File: config.mk
export PLATFORM = ihp-sg13g2
export DESIGN_NAME = mmcm_phase_stepper_flat
export DESIGN_NICKNAME = d
export VERILOG_FILES = /design/src/rtl/mmcm_phase_stepper_pkg.sv /design/src/rtl/mmcm_phase_stepper_if.sv /design/src/rtl/mmcm_phase_stepper_phase_dir_calc.sv /design/src/rtl/mmcm_phase_stepper.sv /design/src/flat_wrapper.sv
export SDC_FILE = /design/constraint.sdc
export NUM_CORES = 1
export LEC_CHECK = 0
export ABC_AREA = 1
export BUFFER_PORTS_ARGS = -buffer_cell sg13g2_buf_4
export CAP_MARGIN = 20
export CORE_AREA = 18 18 181 184
export DETAILED_ROUTE_END_ITERATION = 7
export DIE_AREA = 0 0 199 202
export GPL_TIMING_DRIVEN = 1
export HOLD_SLACK_MARGIN = 0.1
export PLACE_DENSITY = 0.55
export SLEW_MARGIN = 30
export SYNTH_ARGS = -nofsm -noshare
export SYNTH_HDL_FRONTEND = slang
export SYNTH_SLANG_ARGS = --single-unit
File: constraint.sdc
create_clock -name clk_in -period 2.1 [get_ports clk_in]
set_input_delay 0.42 -clock clk_in [delete_from_list [all_inputs] [get_ports clk_in]]
set_output_delay 0.42 -clock clk_in [all_outputs]
set_load 0.03 [all_outputs]
File: src/rtl/mmcm_phase_stepper_pkg.sv
// Shared types for the MMCM fine-phase stepper: FSM states and error codes.
package mmcm_phase_stepper_pkg;

    typedef enum logic [1:0] {
        WAIT_LOCK = 2'd0,
        IDLE      = 2'd1,
        ISSUE     = 2'd2,
        WAIT_DONE = 2'd3
    } state_e;

    localparam logic [1:0] ERR_NONE    = 2'd0;
    localparam logic [1:0] ERR_RANGE   = 2'd1;
    localparam logic [1:0] ERR_TIMEOUT = 2'd2;
    localparam logic [1:0] ERR_UNLOCK  = 2'd3;

endpackage

File: src/rtl/mmcm_phase_stepper_if.sv
// Target request, MMCM dynamic phase-shift port and status bundle of the stepper.
interface mmcm_phase_stepper_if #(
    parameter int POS_W = 16
);
    logic             tgt_valid;
    logic             tgt_ready;
    logic [POS_W-1:0] tgt_pos;
    logic             psen;
    logic             psincdec;
    logic             psdone;
    logic [POS_W-1:0] cur_pos;
    logic             busy;
    logic             done;
    logic             err;
    logic [1:0]       err_code;

    modport slave (
        input  tgt_valid, tgt_pos, psdone,
        output tgt_ready, psen, psincdec, cur_pos, busy, done, err, err_code
    );

    modport master (
        output tgt_valid, tgt_pos, psdone,
        input  tgt_ready, psen, psincdec, cur_pos, busy, done, err, err_code
    );
endinterface

File: src/rtl/mmcm_phase_stepper_phase_dir_calc.sv
// Modular distance from cur to tgt around one revolution; inc=1 when the forward
// path is no longer than half a turn (a tie goes forward). Purely combinational.
module phase_dir_calc #(
    parameter int STEPS_PER_REV = 224,
    parameter int POS_W         = 16
) (
    input  logic [POS_W-1:0] cur_pos,
    input  logic [POS_W-1:0] tgt_pos,
    output logic [POS_W-1:0] diff,
    output logic             inc
);
    localparam logic [POS_W:0] STEPS_X = (POS_W+1)'(STEPS_PER_REV);

    logic [POS_W:0] cur_x;
    logic [POS_W:0] tgt_x;
    logic [POS_W:0] raw;

    always_comb begin
        cur_x = {1'b0, cur_pos};
        tgt_x = {1'b0, tgt_pos};
        if (tgt_x >= cur_x) begin
            raw = tgt_x - cur_x;
        end else begin
            raw = tgt_x + STEPS_X - cur_x;
        end
        diff = raw[POS_W-1:0];
        inc  = (raw <= (STEPS_X >> 1));
    end
endmodule

File: src/rtl/mmcm_phase_stepper.sv
// Walks the MMCM fine phase shift to an absolute target along the shortest path,
// one PSEN pulse per PSDONE, holding off requests until LOCKED has been stable.
module mmcm_phase_stepper
    import mmcm_phase_stepper_pkg::*;
#(
    parameter int STEPS_PER_REV = 224,
    parameter int POS_W         = 16,
    parameter int LOCK_WAIT     = 64,
    parameter int DONE_TIMEOUT  = 31
) (
    input  logic                 clk_in,
    input  logic                 rst_n,
    input  logic                 locked,
    mmcm_phase_stepper_if.slave  ps_if
);
    localparam int LCNT_W = $clog2(LOCK_WAIT);
    localparam int TCNT_W = $clog2(DONE_TIMEOUT);
    localparam logic [LCNT_W-1:0] LOCK_LAST = LCNT_W'(LOCK_WAIT - 1);
    // Counter starts in the first WAIT_DONE cycle, so err lands DONE_TIMEOUT cycles after psen.
    localparam logic [TCNT_W-1:0] TO_LAST   = TCNT_W'(DONE_TIMEOUT - 2);
    localparam logic [POS_W-1:0]  LAST_POS  = POS_W'(STEPS_PER_REV - 1);
    localparam logic [POS_W:0]    STEPS_X   = (POS_W+1)'(STEPS_PER_REV);

    state_e             state_q,    state_d;
    logic [LCNT_W-1:0]  lock_cnt_q, lock_cnt_d;
    logic [TCNT_W-1:0]  to_cnt_q,   to_cnt_d;
    logic [POS_W-1:0]   tgt_q,      tgt_d;
    logic [POS_W-1:0]   cur_pos_q,  cur_pos_d;
    logic               psen_q,     psen_d;
    logic               psincdec_q, psincdec_d;
    logic               done_q,     done_d;
    logic               err_q,      err_d;
    logic [1:0]         err_code_q, err_code_d;

    logic [POS_W-1:0]   diff;
    logic               dir_inc;
    logic [POS_W-1:0]   next_pos;

    phase_dir_calc #(
        .STEPS_PER_REV (STEPS_PER_REV),
        .POS_W         (POS_W)
    ) u_dir (
        .cur_pos (cur_pos_q),
        .tgt_pos (ps_if.tgt_pos),
        .diff    (diff),
        .inc     (dir_inc)
    );

    always_comb begin
        if (psincdec_q) begin
            next_pos = (cur_pos_q == LAST_POS) ? '0 : cur_pos_q + 1'b1;
        end else begin
            next_pos = (cur_pos_q == '0) ? LAST_POS : cur_pos_q - 1'b1;
        end
    end

    always_comb begin
        state_d    = state_q;
        lock_cnt_d = lock_cnt_q;
        to_cnt_d   = to_cnt_q;
        tgt_d      = tgt_q;
        cur_pos_d  = cur_pos_q;
        psen_d     = 1'b0;
        psincdec_d = psincdec_q;
        done_d     = 1'b0;
        err_d      = err_q;
        err_code_d = err_code_q;

        if (state_q != WAIT_LOCK && !locked) begin
            // MMCM re-locks at zero shift; only an interrupted move is an error.
            state_d    = WAIT_LOCK;
            lock_cnt_d = '0;
            cur_pos_d  = '0;
            if (state_q != IDLE) begin
                err_d      = 1'b1;
                err_code_d = ERR_UNLOCK;
            end
        end else begin
            unique case (state_q)
                WAIT_LOCK: begin
                    if (!locked) begin
                        lock_cnt_d = '0;
                    end else if (lock_cnt_q == LOCK_LAST) begin
                        state_d    = IDLE;
                        lock_cnt_d = '0;
                    end else begin
                        lock_cnt_d = lock_cnt_q + 1'b1;
                    end
                end
                IDLE: begin
                    if (ps_if.tgt_valid) begin
                        err_d      = 1'b0;
                        err_code_d = ERR_NONE;
                        tgt_d      = ps_if.tgt_pos;
                        if ({1'b0, ps_if.tgt_pos} >= STEPS_X) begin
                            err_d      = 1'b1;
                            err_code_d = ERR_RANGE;
                        end else if (diff == '0) begin
                            done_d = 1'b1;
                        end else begin
                            psincdec_d = dir_inc;
                            psen_d     = 1'b1;
                            state_d    = ISSUE;
                        end
                    end
                end
                ISSUE: begin
                    to_cnt_d = '0;
                    state_d  = WAIT_DONE;
                end
                WAIT_DONE: begin
                    if (ps_if.psdone) begin
                        cur_pos_d = next_pos;
                        if (next_pos == tgt_q) begin
                            done_d  = 1'b1;
                            state_d = IDLE;
                        end else begin
                            psen_d  = 1'b1;
                            state_d = ISSUE;
                        end
                    end else if (to_cnt_q == TO_LAST) begin
                        err_d      = 1'b1;
                        err_code_d = ERR_TIMEOUT;
                        state_d    = IDLE;
                    end else begin
                        to_cnt_d = to_cnt_q + 1'b1;
                    end
                end
                default: state_d = WAIT_LOCK;
            endcase
        end
    end

    always_ff @(posedge clk_in or negedge rst_n) begin
        if (!rst_n) begin
            state_q    <= WAIT_LOCK;
            lock_cnt_q <= '0;
            to_cnt_q   <= '0;
            tgt_q      <= '0;
            cur_pos_q  <= '0;
            psen_q     <= 1'b0;
            psincdec_q <= 1'b0;
            done_q     <= 1'b0;
            err_q      <= 1'b0;
            err_code_q <= ERR_NONE;
        end else begin
            state_q    <= state_d;
            lock_cnt_q <= lock_cnt_d;
            to_cnt_q   <= to_cnt_d;
            tgt_q      <= tgt_d;
            cur_pos_q  <= cur_pos_d;
            psen_q     <= psen_d;
            psincdec_q <= psincdec_d;
            done_q     <= done_d;
            err_q      <= err_d;
            err_code_q <= err_code_d;
        end
    end

    assign ps_if.tgt_ready = (state_q == IDLE);
    assign ps_if.busy      = (state_q != IDLE);
    assign ps_if.psen      = psen_q;
    assign ps_if.psincdec  = psincdec_q;
    assign ps_if.cur_pos   = cur_pos_q;
    assign ps_if.done      = done_q;
    assign ps_if.err       = err_q;
    assign ps_if.err_code  = err_code_q;
endmodule
File: src/flat_wrapper.sv
// flat-port wrapper written by rule: the top's interface ports become plain ports
module mmcm_phase_stepper_flat import mmcm_phase_stepper_pkg::*;
#(
    parameter int STEPS_PER_REV = 224,
    parameter int POS_W         = 16,
    parameter int LOCK_WAIT     = 64,
    parameter int DONE_TIMEOUT  = 31
)
  (clk_in, rst_n, locked, ps_if_tgt_valid, ps_if_tgt_pos, ps_if_psdone, ps_if_tgt_ready, ps_if_psen, ps_if_psincdec, ps_if_cur_pos, ps_if_busy, ps_if_done, ps_if_err, ps_if_err_code);
  mmcm_phase_stepper_if #(.POS_W(POS_W)) ps_if_i ();
  input  logic clk_in;
  input  logic rst_n;
  input  logic locked;
  input wire logic [$bits(ps_if_i.tgt_valid)-1:0] ps_if_tgt_valid;
  input wire logic [$bits(ps_if_i.tgt_pos)-1:0] ps_if_tgt_pos;
  input wire logic [$bits(ps_if_i.psdone)-1:0] ps_if_psdone;
  output wire logic [$bits(ps_if_i.tgt_ready)-1:0] ps_if_tgt_ready;
  output wire logic [$bits(ps_if_i.psen)-1:0] ps_if_psen;
  output wire logic [$bits(ps_if_i.psincdec)-1:0] ps_if_psincdec;
  output wire logic [$bits(ps_if_i.cur_pos)-1:0] ps_if_cur_pos;
  output wire logic [$bits(ps_if_i.busy)-1:0] ps_if_busy;
  output wire logic [$bits(ps_if_i.done)-1:0] ps_if_done;
  output wire logic [$bits(ps_if_i.err)-1:0] ps_if_err;
  output wire logic [$bits(ps_if_i.err_code)-1:0] ps_if_err_code;
  assign ps_if_i.tgt_valid = ps_if_tgt_valid;
  assign ps_if_i.tgt_pos = ps_if_tgt_pos;
  assign ps_if_i.psdone = ps_if_psdone;
  assign ps_if_tgt_ready = ps_if_i.tgt_ready;
  assign ps_if_psen = ps_if_i.psen;
  assign ps_if_psincdec = ps_if_i.psincdec;
  assign ps_if_cur_pos = ps_if_i.cur_pos;
  assign ps_if_busy = ps_if_i.busy;
  assign ps_if_done = ps_if_i.done;
  assign ps_if_err = ps_if_i.err;
  assign ps_if_err_code = ps_if_i.err_code;
  mmcm_phase_stepper #(.STEPS_PER_REV(STEPS_PER_REV), .POS_W(POS_W), .LOCK_WAIT(LOCK_WAIT), .DONE_TIMEOUT(DONE_TIMEOUT)) u_core (.clk_in(clk_in), .rst_n(rst_n), .locked(locked), .ps_if(ps_if_i));
endmodule
==> key figures, run 1 <==
Synth
  • Distinct cells, synth: 33
  • Synth Warn #: 1
  • Syn Inst Count: 670
  • Synthesized cell area: 7835 sq um
  • Flops & latches, synth: 51
  • Synthesized area per cell: between 10 and 15 sq um
  • Syn nets: 691
  • Sequential cell area fraction in the yosys report: a little under a third

Setup path
  • Worst path max stage delay: around 0.11 ns
  • Crit path DAT: 2.26 ns
  • Most common cell on crit path: nand2_2
  • CP max-delay cell: nand3_1
  • Crit path launch type: primary input
  • Worst Path Required: approximately 2.2 ns
  • Crit path capture type: flip-flop
  • Critical path type: primary input to flip-flop
  • Crit Path Max Fanout: 3

Clock tree
  • Worst-path clk slew: roughly 0.030 ns
  • Sink Count: 51
  • CTS tree: built
  • Cts bufs inserted: 9
  • H-tree lvl count: 3
  • Buffer depth of the longest clock path: 2
  • Clk root buf: buf_8
  • Clock Latency Late Sink: approximately 0.18 ns

STA
  • Final setup viols: 5
  • Final hold viol count: 0
  • Unrepaired setup endpoints after global routing: yes
  • Max Fclk: about 460 MHz
  • Worst-Margin Slew: 0.4387 ns
  • Min cycle time layout: roughly 2.2 ns
  • Aggregate negative setup slack: -0.3665 ns
  • Max-fanout violation count: 0
  • Final worst-path cycle share: 104.6%
  • Final Skew: 0.005567 ns
  • Max-slew headroom: approximately 83%
  • Worst setup margin: -0.09660 ns
  • Max-slew violation count: 0

Route
  • DR DRC count: 0
  • DRT iter0 DRCs: approximately 240
  • WL/cell: 20.07 um
  • Metal3 WL: roughly 8200 um
  • DRT Wirelength: 18960 um
  • Metal2 WL: between 10000 and 15000 um
  • WL Metal4: roughly 390 um
  • Remaining antenna violation count: 0
  • 1st-pass router iterations: 4
  • Vias per Instance: between 5 and 6
  • Vias: 4917

Global route
  • Metal3 usage: 10.42%
  • Metal4 usage: 0.1290%
  • Pin count of the biggest net entering global routing: 9
  • Vias in the first global route: a little over 5000
  • GR peak layer: Metal2
  • Initial antenna violation count: 0
  • Global Route Metal2 Usage: 15.55%
  • GRT Util Overall: under 10%
  • Wire length of the first global-routing pass: between 30000 and 40000 um
  • GRT Residual Overflow: 0

Cells and area
  • Ant diodes: 0
  • Most common cell after layout, fill and taps aside: buf_1
  • Fillers: 1807
  • Core Util, Final: about two fifths
  • Register Area: 2506 sq um
  • Multi-input gate area: a little under 5000 sq um
  • Most frequent cells in the layout: buf_1 (221), nand2_1 (111), inv_1 (83)
  • Design Area, Final: around 11000 sq um
  • Nets: roughly 960
  • Layout cell share with drive strength beyond 1: approximately 17%
  • Layout area overhead: 34.39%

Pwr
  • Power per cell area: 336.0 nW/um^2
  • Total power: 3.538 mW
  • Leak pwr: roughly 1000 nW
  • Worst VDD drop: just over 0.01 V

Floorplanning
  • Row Count: between 40 and 50
  • I/O pins: 45
  • Core ar.: around 26000 sq um
  • Die W: ~200 um
  • Initial core utilization: between 20 and 30%
  • DIE HEIGHT: ~200 um
  • Tap Cells: 0
  • Die area: roughly 40000 sq um

Placed design
  • Cell Area, Placed: between 9000 and 10000 sq um
  • Gp weighted congestion: roughly 0.47
  • Buffers on Ports: 44
  • Hpwl dp: ~15000 um

Outcome
  • Failing checks: setup timing
  • Status: complete, but fails checks

Job
  • Max cap viols: 0

Worst hold path
  • Hold Crit Class: flip-flop to flip-flop
## what timing repair did
action	in CTS	in global routing
hold buffers	0	0
setup buffers	38	12
gates resized for setup	36	30
setup endpoints to repair	5	5
pin swaps	29	23
## Yosys cell counts
cell	n	share of area (%)
and3_1	1	0.16
mux2_1	1	0.23
nand3_1	48	5.6
dfrbpq_1	51	32
nand2b_2	3	0.56
nand4_1	5	0.69
buf_4	7	1.3
a21o_1	1	0.16
buf_8	2	0.60
o21ai_1	50	5.8
nor2_2	10	1.4
nor2_1	77	7.1
nand2_2	9	1.3
buf_2	3	0.35
a221oi_1	2	0.37
nand2b_1	14	1.6
a21oi_1	34	3.9
nor2b_1	18	2.1
nor3_1	23	2.7
a21oi_2	1	0.19
nand2_1	144	13
buf_1	6	0.56
and2_1	7	0.81
nor4_1	9	1.3
or2_1	1	0.12
xor2_1	9	1.7
inv_2	7	0.65
or3_1	1	0.16
inv_1	83	5.8
xnor2_1	34	6.3
nor3_2	2	0.42
a22oi_1	4	0.55
nand3b_1	3	0.49
## final cells by class
cell class                      count  share of cell area (%)
Multi-Input combinational cell    511                   46.20
Sequential cell                    51                   23.80
Timing Repair Buffer              278                   22.76
Inverter                           90                   4.894
Clock buffer                       10                   2.085
Clock inverter                      5                  0.2585
## worst max-delay path, delay by kind of cell
kind | cells | cell delay, ns
buffers and inverters | 5 | 0.35
AO/OA/AOI/OAI | 1 | 0.08
AND/OR/NAND/NOR | 24 | 1.41
## report_power, final
| part | total (mW) | switching, mW | internal, mW |
|---|---|---|---|
| Combinational | 1.19 | 0.656 | 0.537 |
| Clock | 0.585 | 0.256 | 0.328 |
| Sequential | 1.76 | 0.121 | 1.64 |
| Total | 3.54 | 1.03 | 2.50 |
## per-stage QoR
| stage | worst slack [ns] | hold slack, ns | cells |
|---|---|---|---|
| finish | -0.09660 | 0.2930 | 945 |
| global route | -0.2905 | 0.3163 | 945 |
| CTS | -0.04347 | 0.2966 | 934 |
| detailed placement | -0.4426 | 0.2869 | 881 |
| global placement | -0.4104 | 0.2859 | 881 |
| floorplan | 0.006663 | 0.2831 | 670 |
## final timing paths
kind | slack (ns) | start | end | depth (start not counted)
min in group asynchronous | 0.45 | rst_n | u_core.ps_if.err | 1
worst max-delay path | -0.1 | ps_if_tgt_pos[6] | u_core.state_q[0] | 30
worst min-delay path | 0.29 | u_core.ps_if.err | u_core.ps_if.err | 2
max in group asynchronous | 1.12 | rst_n | u_core.ps_if.cur_pos[11] | 3
worst min register to register | 0.29 | u_core.ps_if.err | u_core.ps_if.err | 2
worst max register to register | -0.09 | u_core.ps_if.cur_pos[0] | u_core.state_q[0] | 25
## sequential cells by signal (all words and copies together), names as in the netlist
| signal | count |
|---|---|
| u_core.state_q | 2 |
| u_core.ps_if.done | 1 |
| u_core.ps_if.err | 1 |
| u_core.ps_if.psen | 1 |
| u_core.ps_if.psincdec | 1 |
| u_core.tgt_q | 16 |
| u_core.to_cnt_q | 5 |
| u_core.lock_cnt_q | 6 |
| u_core.ps_if.err_code | 2 |
| u_core.ps_if.cur_pos | 16 |
## logic make-up after synthesis
kind of cell    count (synthesis)  share of synthesized area (%)
compound gates                 92                          11.00
xor+xnor                       43                          7.967
buf+inv                       108                          9.217
flops                          51                          31.89
mux                             1                         0.2316
simple gates                  375                          39.70
## per-layer routing
metal   share of wire (%)  vias to the layer above
Metal5              0.021                        -
Metal4                2.1                        2
Metal1                  -                     2730
Metal2                 55                     2112
Metal3                 43                       73
(Power assumes the default switching activity.)
==> run 2, diff against run 1 <==
--- a/config.mk
+++ b/config.mk
@@ -5,15 +5,14 @@
 export SDC_FILE = /design/constraint.sdc
 export NUM_CORES = 1
 export LEC_CHECK = 0
-export ABC_AREA = 1
 export BUFFER_PORTS_ARGS = -buffer_cell sg13g2_buf_4
 export CAP_MARGIN = 20
-export CORE_AREA = 18 18 181 184
+export CORE_AREA = 18 18 203 206
 export DETAILED_ROUTE_END_ITERATION = 7
-export DIE_AREA = 0 0 199 202
+export DIE_AREA = 0 0 221 224
 export GPL_TIMING_DRIVEN = 1
 export HOLD_SLACK_MARGIN = 0.1
-export PLACE_DENSITY = 0.55
+export PLACE_DENSITY = 0.54
 export SLEW_MARGIN = 30
 export SYNTH_ARGS = -nofsm -noshare
 export SYNTH_HDL_FRONTEND = slang
==> key figures, run 2 <==
Global route
  • Initial antenna violation count: 0
  • Pin count of the biggest net entering global routing: 9
  • GRT Util Overall: 6.769%
  • Wire length of the first global-routing pass: about 40000 um
  • GRT Residual Overflow: 0
  • Vias in the first global route: 6427

Synth
  • Syn nets: 804
  • Sequential cell area fraction in the yosys report: 24.70%
  • Flops & latches, synth: 51
  • Ys flop type: dfrbpq_1
  • Most numerous cell in the Yosys netlist: o21ai_1
  • Syn Inst Count: around 780
  • Synthesized area per cell: 12.92 sq um
  • Synth cell count leaders: o21ai_1 (75), nand2_1 (67), nor2_1 (53)
  • Leading area contributor after synthesis: dfrbpq_1
  • Synth Warn #: 1
  • Top post-synthesis cells by area: dfrbpq_1 (25%), o21ai_1 (6.7%), mux2_1 (5.6%)
  • Distinct cells, synth: 38
  • Synthesized cell area: approximately 10000 sq um
  • Synth top area share: about a quarter

Clock tree
  • Hold buffers post-CTS: 0
  • Cts bufs inserted: 9
  • Clock Latency Late Sink: roughly 0.18 ns
  • Clk root buf: buf_8
  • H-tree lvl count: 3
  • Buffer depth of the longest clock path: 2
  • Worst-path clk slew: approximately 0.030 ns
  • CTS tree: built
  • Sink Count: roughly 50

Placed design
  • Gp weighted congestion: 0.4636
  • Pre-CTS WS: -0.2741 ns
  • Cell Area, Placed: 12130 sq um
  • Buffers on Ports: 44
  • Hpwl dp: approximately 21000 um

STA
  • Final Skew: between 0.003 and 0.004 ns
  • Min cycle time layout: roughly 2.2 ns
  • Worst setup margin: -0.08819 ns
  • Final hold viol count: 0
  • Final worst-path cycle share: 104.2%
  • Worst-Margin Slew: between 0.4 and 0.5 ns
  • Final setup viols: 5
  • Max-fanout violation count: 0
  • Max-slew violation count: 0
  • Max-slew headroom: 83.94%
  • Hold_ws: just over 0.3 ns
  • Unrepaired setup endpoints after global routing: yes
  • Max Fclk: roughly 460 MHz

Route
  • DRT iter0 DRCs: about 230
  • Remaining antenna violation count: 0
  • Vias: ~6300
  • Vias per Instance: 5.900
  • WL/cell: 24.01 um
  • DRT Wirelength: 25590 um
  • DR DRC count: 0
  • 1st-pass router iterations: 5

Floorplanning
  • DIE HEIGHT: about 220 um
  • Die W: about 220 um
  • Core ar.: between 30000 and 40000 sq um
  • I/O pins: between 40 and 50
  • Initial core utilization: between 20 and 30%
  • Row Count: 49
  • Die area: ~50000 sq um
  • Tap Cells: 0

Setup path
  • FF-to-FF setup slack: -0.05 ns
  • Crit path capture type: flip-flop
  • Reg-to-reg endpoint: u_core.ps_if.psincdec
  • Worst Path Required: roughly 2.1 ns
  • Critical path type: primary input to flip-flop
  • Crit path DAT: 2.23 ns
  • Crit path launch type: primary input
  • Crit Path Max Fanout: 6
  • R2R depth: 13
  • RR Startpoint: u_core.ps_if.cur_pos[1]

Cells and area
  • Most common cell after layout, fill and taps aside: buf_1
  • Nets: between 1000 and 1500
  • Multi-input gate area: about 6700 sq um
  • Layout cell share with drive strength beyond 1: about 13%
  • Layout area overhead: 25.63%
  • Ant diodes: 0
  • Most frequent cells in the layout: buf_1 (252), o21ai_1 (75), nand2_1 (67)
  • Core Util, Final: ~37%
  • Fillers: between 2000 and 2500
  • Design Area, Final: ~13000 sq um
  • Register Area: roughly 2500 sq um

Pwr
  • Power per cell area: between 150 and 200 nW/um^2
  • Total power: 2.263 mW
  • Worst VDD drop: between 0.008 and 0.009 V
  • Leak pwr: between 1000 and 1500 nW

Job
  • Max cap viols: 0

Worst hold path
  • Worst hold path depth: 2
  • Min-delay src: u_core.ps_if.err_code[1]
  • Hold Crit Class: flip-flop to flip-flop
  • Hold path endpoint: u_core.ps_if.err_code[1]

Outcome
  • Status: complete, but fails checks
  • Failing checks: setup timing
## run 2: metrics by stage
stage                     setup TNS (ns)  instances
final                            -0.3014       1066
after CTS                       -0.01681       1053
after floorplan                -0.001534        783
after global routing             -0.9239       1066
after global placement           -0.9922       1028
after detailed placement          -1.204       1028
## run 2: worst max-delay path, stage by stage
cell     delay [ns]
buf_4          0.07
xnor2_1        0.09
nand4_1        0.12
o21ai_1        0.20
buf_4          0.17
buf_2          0.09
nand3_1        0.07
o21ai_1        0.10
mux2_1         0.20
or4_1          0.17
nor4_2         0.15
a21o_2         0.19
nand2_1        0.07
o21ai_1        0.10
## run 2: what timing repair did
action                                  CTS  global route
endpoints found under the setup margin    5             5
pin swaps                                16            32
endpoints found under the hold margin     0             0
setup buffers                            12            14
resized for setup                        11            19
## run 2: cell families (layout without fill, tap and decap cells)
group,count (synthesis),in the layout,synth area share (%)
AO/OA/AOI/OAI,191,191,19.69
XOR/XNOR,53,53,7.605
AND/OR/NAND/NOR,353,353,32.62
flip-flops,51,51,24.70
multiplexers,31,31,5.560
buffers and inverters,104,387,9.829
## run 2: cell type report
class / count / share of cell area (%)
clock inverters: 5 / 0.2141
inverters: 31 / 1.342
flip-flops and latches: 51 / 19.73
repair buffers: 342 / 24.13
multi-input cells: 628 / 52.92
clock buffers: 9 / 1.670
## run 2: routing by layer
| layer | up-vias | wire (um) | global-route usage (%) |
|---|---|---|---|
| Metal1 | 3368 | - | - |
| Metal2 | 2814 | 12950 | 15.77 |
| Metal4 | 0 | 603 | 0 |
| Metal3 | 107 | 12040 | 11.65 |
| Metal5 | - | 0 | 0 |
## run 2: worst max path at each step
stage                            start               endpoint  slack (ns)
6_report              ps_if_tgt_pos[4]      u_core.ps_if.done       -0.09
5_1_grt        u_core.ps_if.cur_pos[1]  u_core.ps_if.psincdec       -0.21
4_1_cts        u_core.ps_if.cur_pos[1]  u_core.ps_if.psincdec       -0.01
3_5_place_dp          ps_if_tgt_pos[0]  u_core.ps_if.psincdec       -0.27
3_3_place_gp          ps_if_tgt_pos[0]  u_core.ps_if.psincdec       -0.24
2_1_floorplan         ps_if_tgt_pos[4]      u_core.state_q[0]      -0.002
## run 2: power by group
group | switching [mW] | internal (mW)
registers | 0.00504 | 1.31
logic | 0.194 | 0.174
clock network | 0.255 | 0.323
==> run 3, diff against run 2 <==
--- a/config.mk
+++ b/config.mk
@@ -12,7 +12,7 @@
 export DIE_AREA = 0 0 221 224
 export GPL_TIMING_DRIVEN = 1
 export HOLD_SLACK_MARGIN = 0.1
-export PLACE_DENSITY = 0.54
+export PLACE_DENSITY = 0.53
 export SLEW_MARGIN = 30
 export SYNTH_ARGS = -nofsm -noshare
 export SYNTH_HDL_FRONTEND = slang
==> constraint.sdc (replaced) <==
create_clock -name clk_in -period 2.7 [get_ports clk_in]
set_input_delay 0.54 -clock clk_in [delete_from_list [all_inputs] [get_ports clk_in]]
set_output_delay 0.54 -clock clk_in [all_outputs]
set_load 0.03 [all_outputs]
==> key figures, run 3 (synthesis gave the netlist of run 2 again) <==
Outcome
  • Status: complete, no violations

STA
  • Max-fanout violation count: 0
  • Worst-Margin Slew: roughly 0.44 ns
  • Worst setup margin: 0.2253 ns
  • Min cycle time layout: 2.475 ns
  • Max-slew violation count: 0
  • Unrepaired setup endpoints after global routing: no
  • Final worst-path cycle share: 91.65%
  • Final Skew: around 0.0026 ns
  • Aggregate negative setup slack: 0 ns
  • Final setup viols: 0
  • Final hold viol count: 0
  • Max Fclk: between 400 and 500 MHz
  • Max-slew headroom: between 80% and 90%

Setup path
  • Crit path capture type: flip-flop
  • Critical path type: primary input to flip-flop
  • CP max-delay cell: o21ai_1
  • Crit path DAT: between 2 and 3 ns
  • Worst path max stage delay: just over 0.3 ns
  • Crit path launch type: primary input
  • FF-to-FF setup slack: 0.26 ns
  • Worst Path Required: about 2.8 ns
  • CP delay by family, top: compound AO/OA/AOI/OAI gates
  • Crit Path Max Fanout: 6
  • CP bufs+invs: 3
  • CP Cell Sequence: buf_4 -> nand2b_1 -> buf_1 -> nand4_1 -> o21ai_1 -> buf_1 -> nor3_1 -> a221oi_1 -> or4_1 -> a21o_1 -> a21oi_1 -> a21oi_1 -> nand4_1 -> o21ai_1

Route
  • DR DRC count: 0
  • WL/cell: 28.49 um
  • Remaining antenna violation count: 0
  • 1st-pass router iterations: 4
  • Vias per Instance: 6.747
  • DRT iter0 DRCs: about 290
  • DRT Wirelength: about 24000 um
  • WL Metal4: around 600 um
  • Metal2 WL: 12190 um
  • Vias: roughly 5800
  • Metal3 WL: roughly 12000 um

Floorplanning
  • I/O pins: 45
  • Die area: about 50000 sq um
  • Core ar.: about 34000 sq um
  • Initial core utilization: 29.63%
  • Row Count: 49
  • Die W: 221 um
  • DIE HEIGHT: between 200 and 250 um
  • Tap Cells: 0

Global route
  • Initial antenna violation count: 0
  • GRT Util Overall: under 10%
  • Vias in the first global route: about 5700
  • Pin count of the biggest net entering global routing: 9
  • Wire length of the first global-routing pass: between 30000 and 40000 um
  • GRT Residual Overflow: 0

Pwr
  • Sw frac: between 20% and 30%
  • Total power: ~1.7 mW
  • Sequential Power Share: between 50% and 60%
  • Clock network fraction of total power: 26.7%
  • Power per cell area: between 150 and 200 nW/um^2
  • Switching power: 0.3492 mW
  • Power share of the combinational group: ~14%
  • Leak pwr: between 1000 and 1500 nW
  • Worst VDD drop: 0.005076 V
  • Internal power consumption: 1.367 mW

Placed design
  • Buffers on Ports: 44
  • Hpwl dp: approximately 20000 um
  • Pre-CTS WS: between 0.06 and 0.07 ns
  • Gp weighted congestion: 0.4929

Cells and area
  • Fillers: 2367
  • Nets: about 870
  • Ant diodes: 0
  • Layout area overhead: 6.815%
  • Most common cell after layout, fill and taps aside: buf_1
  • Layout cell share with drive strength beyond 1: roughly 8.5%
  • Most frequent cells in the layout: buf_1 (85), o21ai_1 (75), nand2_1 (67)

Job
  • Max cap viols: 0

Clock tree
  • Worst-path clk slew: around 0.03 ns
  • Clock Latency Late Sink: 0.18 ns
  • CTS tree: built
  • Clk root buf: buf_8
  • Total setup buffers inserted after CTS: 0
  • Hold buffers post-CTS: 0
  • Cts bufs inserted: 9
  • Sink Count: 51
  • H-tree lvl count: 3
  • Buffer depth of the longest clock path: 2
  • Post-CTS sizing: 0

Worst hold path
  • Hold Crit Class: flip-flop to flip-flop
==> run 3: changes by cell type in the layout (fill, tap and decap cells not counted), sizes merged <==
cell	previous run	this run
buf	351	140
==> run 3: worst paths after layout <==
| path | start | end | depth (start not counted) |
|---|---|---|---|
| min reg2reg | u_core.ps_if.err | u_core.ps_if.err | 2 |
| min in group asynchronous | rst_n | u_core.tgt_q[4] | 1 |
| min | u_core.ps_if.err | u_core.ps_if.err | 2 |
| max | ps_if_tgt_pos[3] | u_core.ps_if.psincdec | 14 |
| max reg2reg | u_core.ps_if.cur_pos[1] | u_core.state_q[0] | 13 |
| max in group asynchronous | rst_n | u_core.state_q[1] | 4 |
==> run 3: power by group through the flow <==
stage / Combinational (mW) / Sequential [mW] / Clock, mW
6_report: 0.236 / 1.02 / 0.458
5_1_grt: 0.259 / 1.02 / 0.489
4_1_cts: 0.235 / 1.02 / 0.466
3_5_place_dp: 0.233 / 1.03 / 0
3_3_place_gp: 0.234 / 1.03 / 0
2_1_floorplan: 0.166 / 1.03 / 0
==> run 3: final cells by class <==
cell class	count	area, sq um	area share, %
sequential	51	2498	23.12
clock buffer	9	212.3	1.964
multi-input combinational	628	6624	61.30
clock inverter	5	27.22	0.2518
inverter	31	170.6	1.578
timing repair buffer	131	1274	11.79
==> run 3: through the flow <==
step	util, %	area [sq um]	hold WS, ns	cells
after floorplan	-	10120	0.2774	783
after global placement	30.95	10570	0.2873	841
after detailed placement	30.95	10570	0.2953	841
after CTS	31.65	10810	0.3046	855
after global routing	31.65	10810	0.3119	855
final	31.65	10810	0.2997	855
==> run 3: layer usage <==
| metal | vias to the layer above | part of all wire (%) | GRT usage (%) |
|---|---|---|---|
| Metal5 | - | 0 | 0 |
| Metal2 | 2710 | 50 | 14.93 |
| Metal1 | 2934 | - | - |
| Metal4 | 0 | 2.5 | 0 |
| Metal3 | 125 | 47 | 11.25 |
==> run 3: tightest hold or removal path, stage by stage, from the launching register on <==
cell,delay (ns)
dfrbpq_1,0.18
inv_1,0.04
a22oi_1,0.04
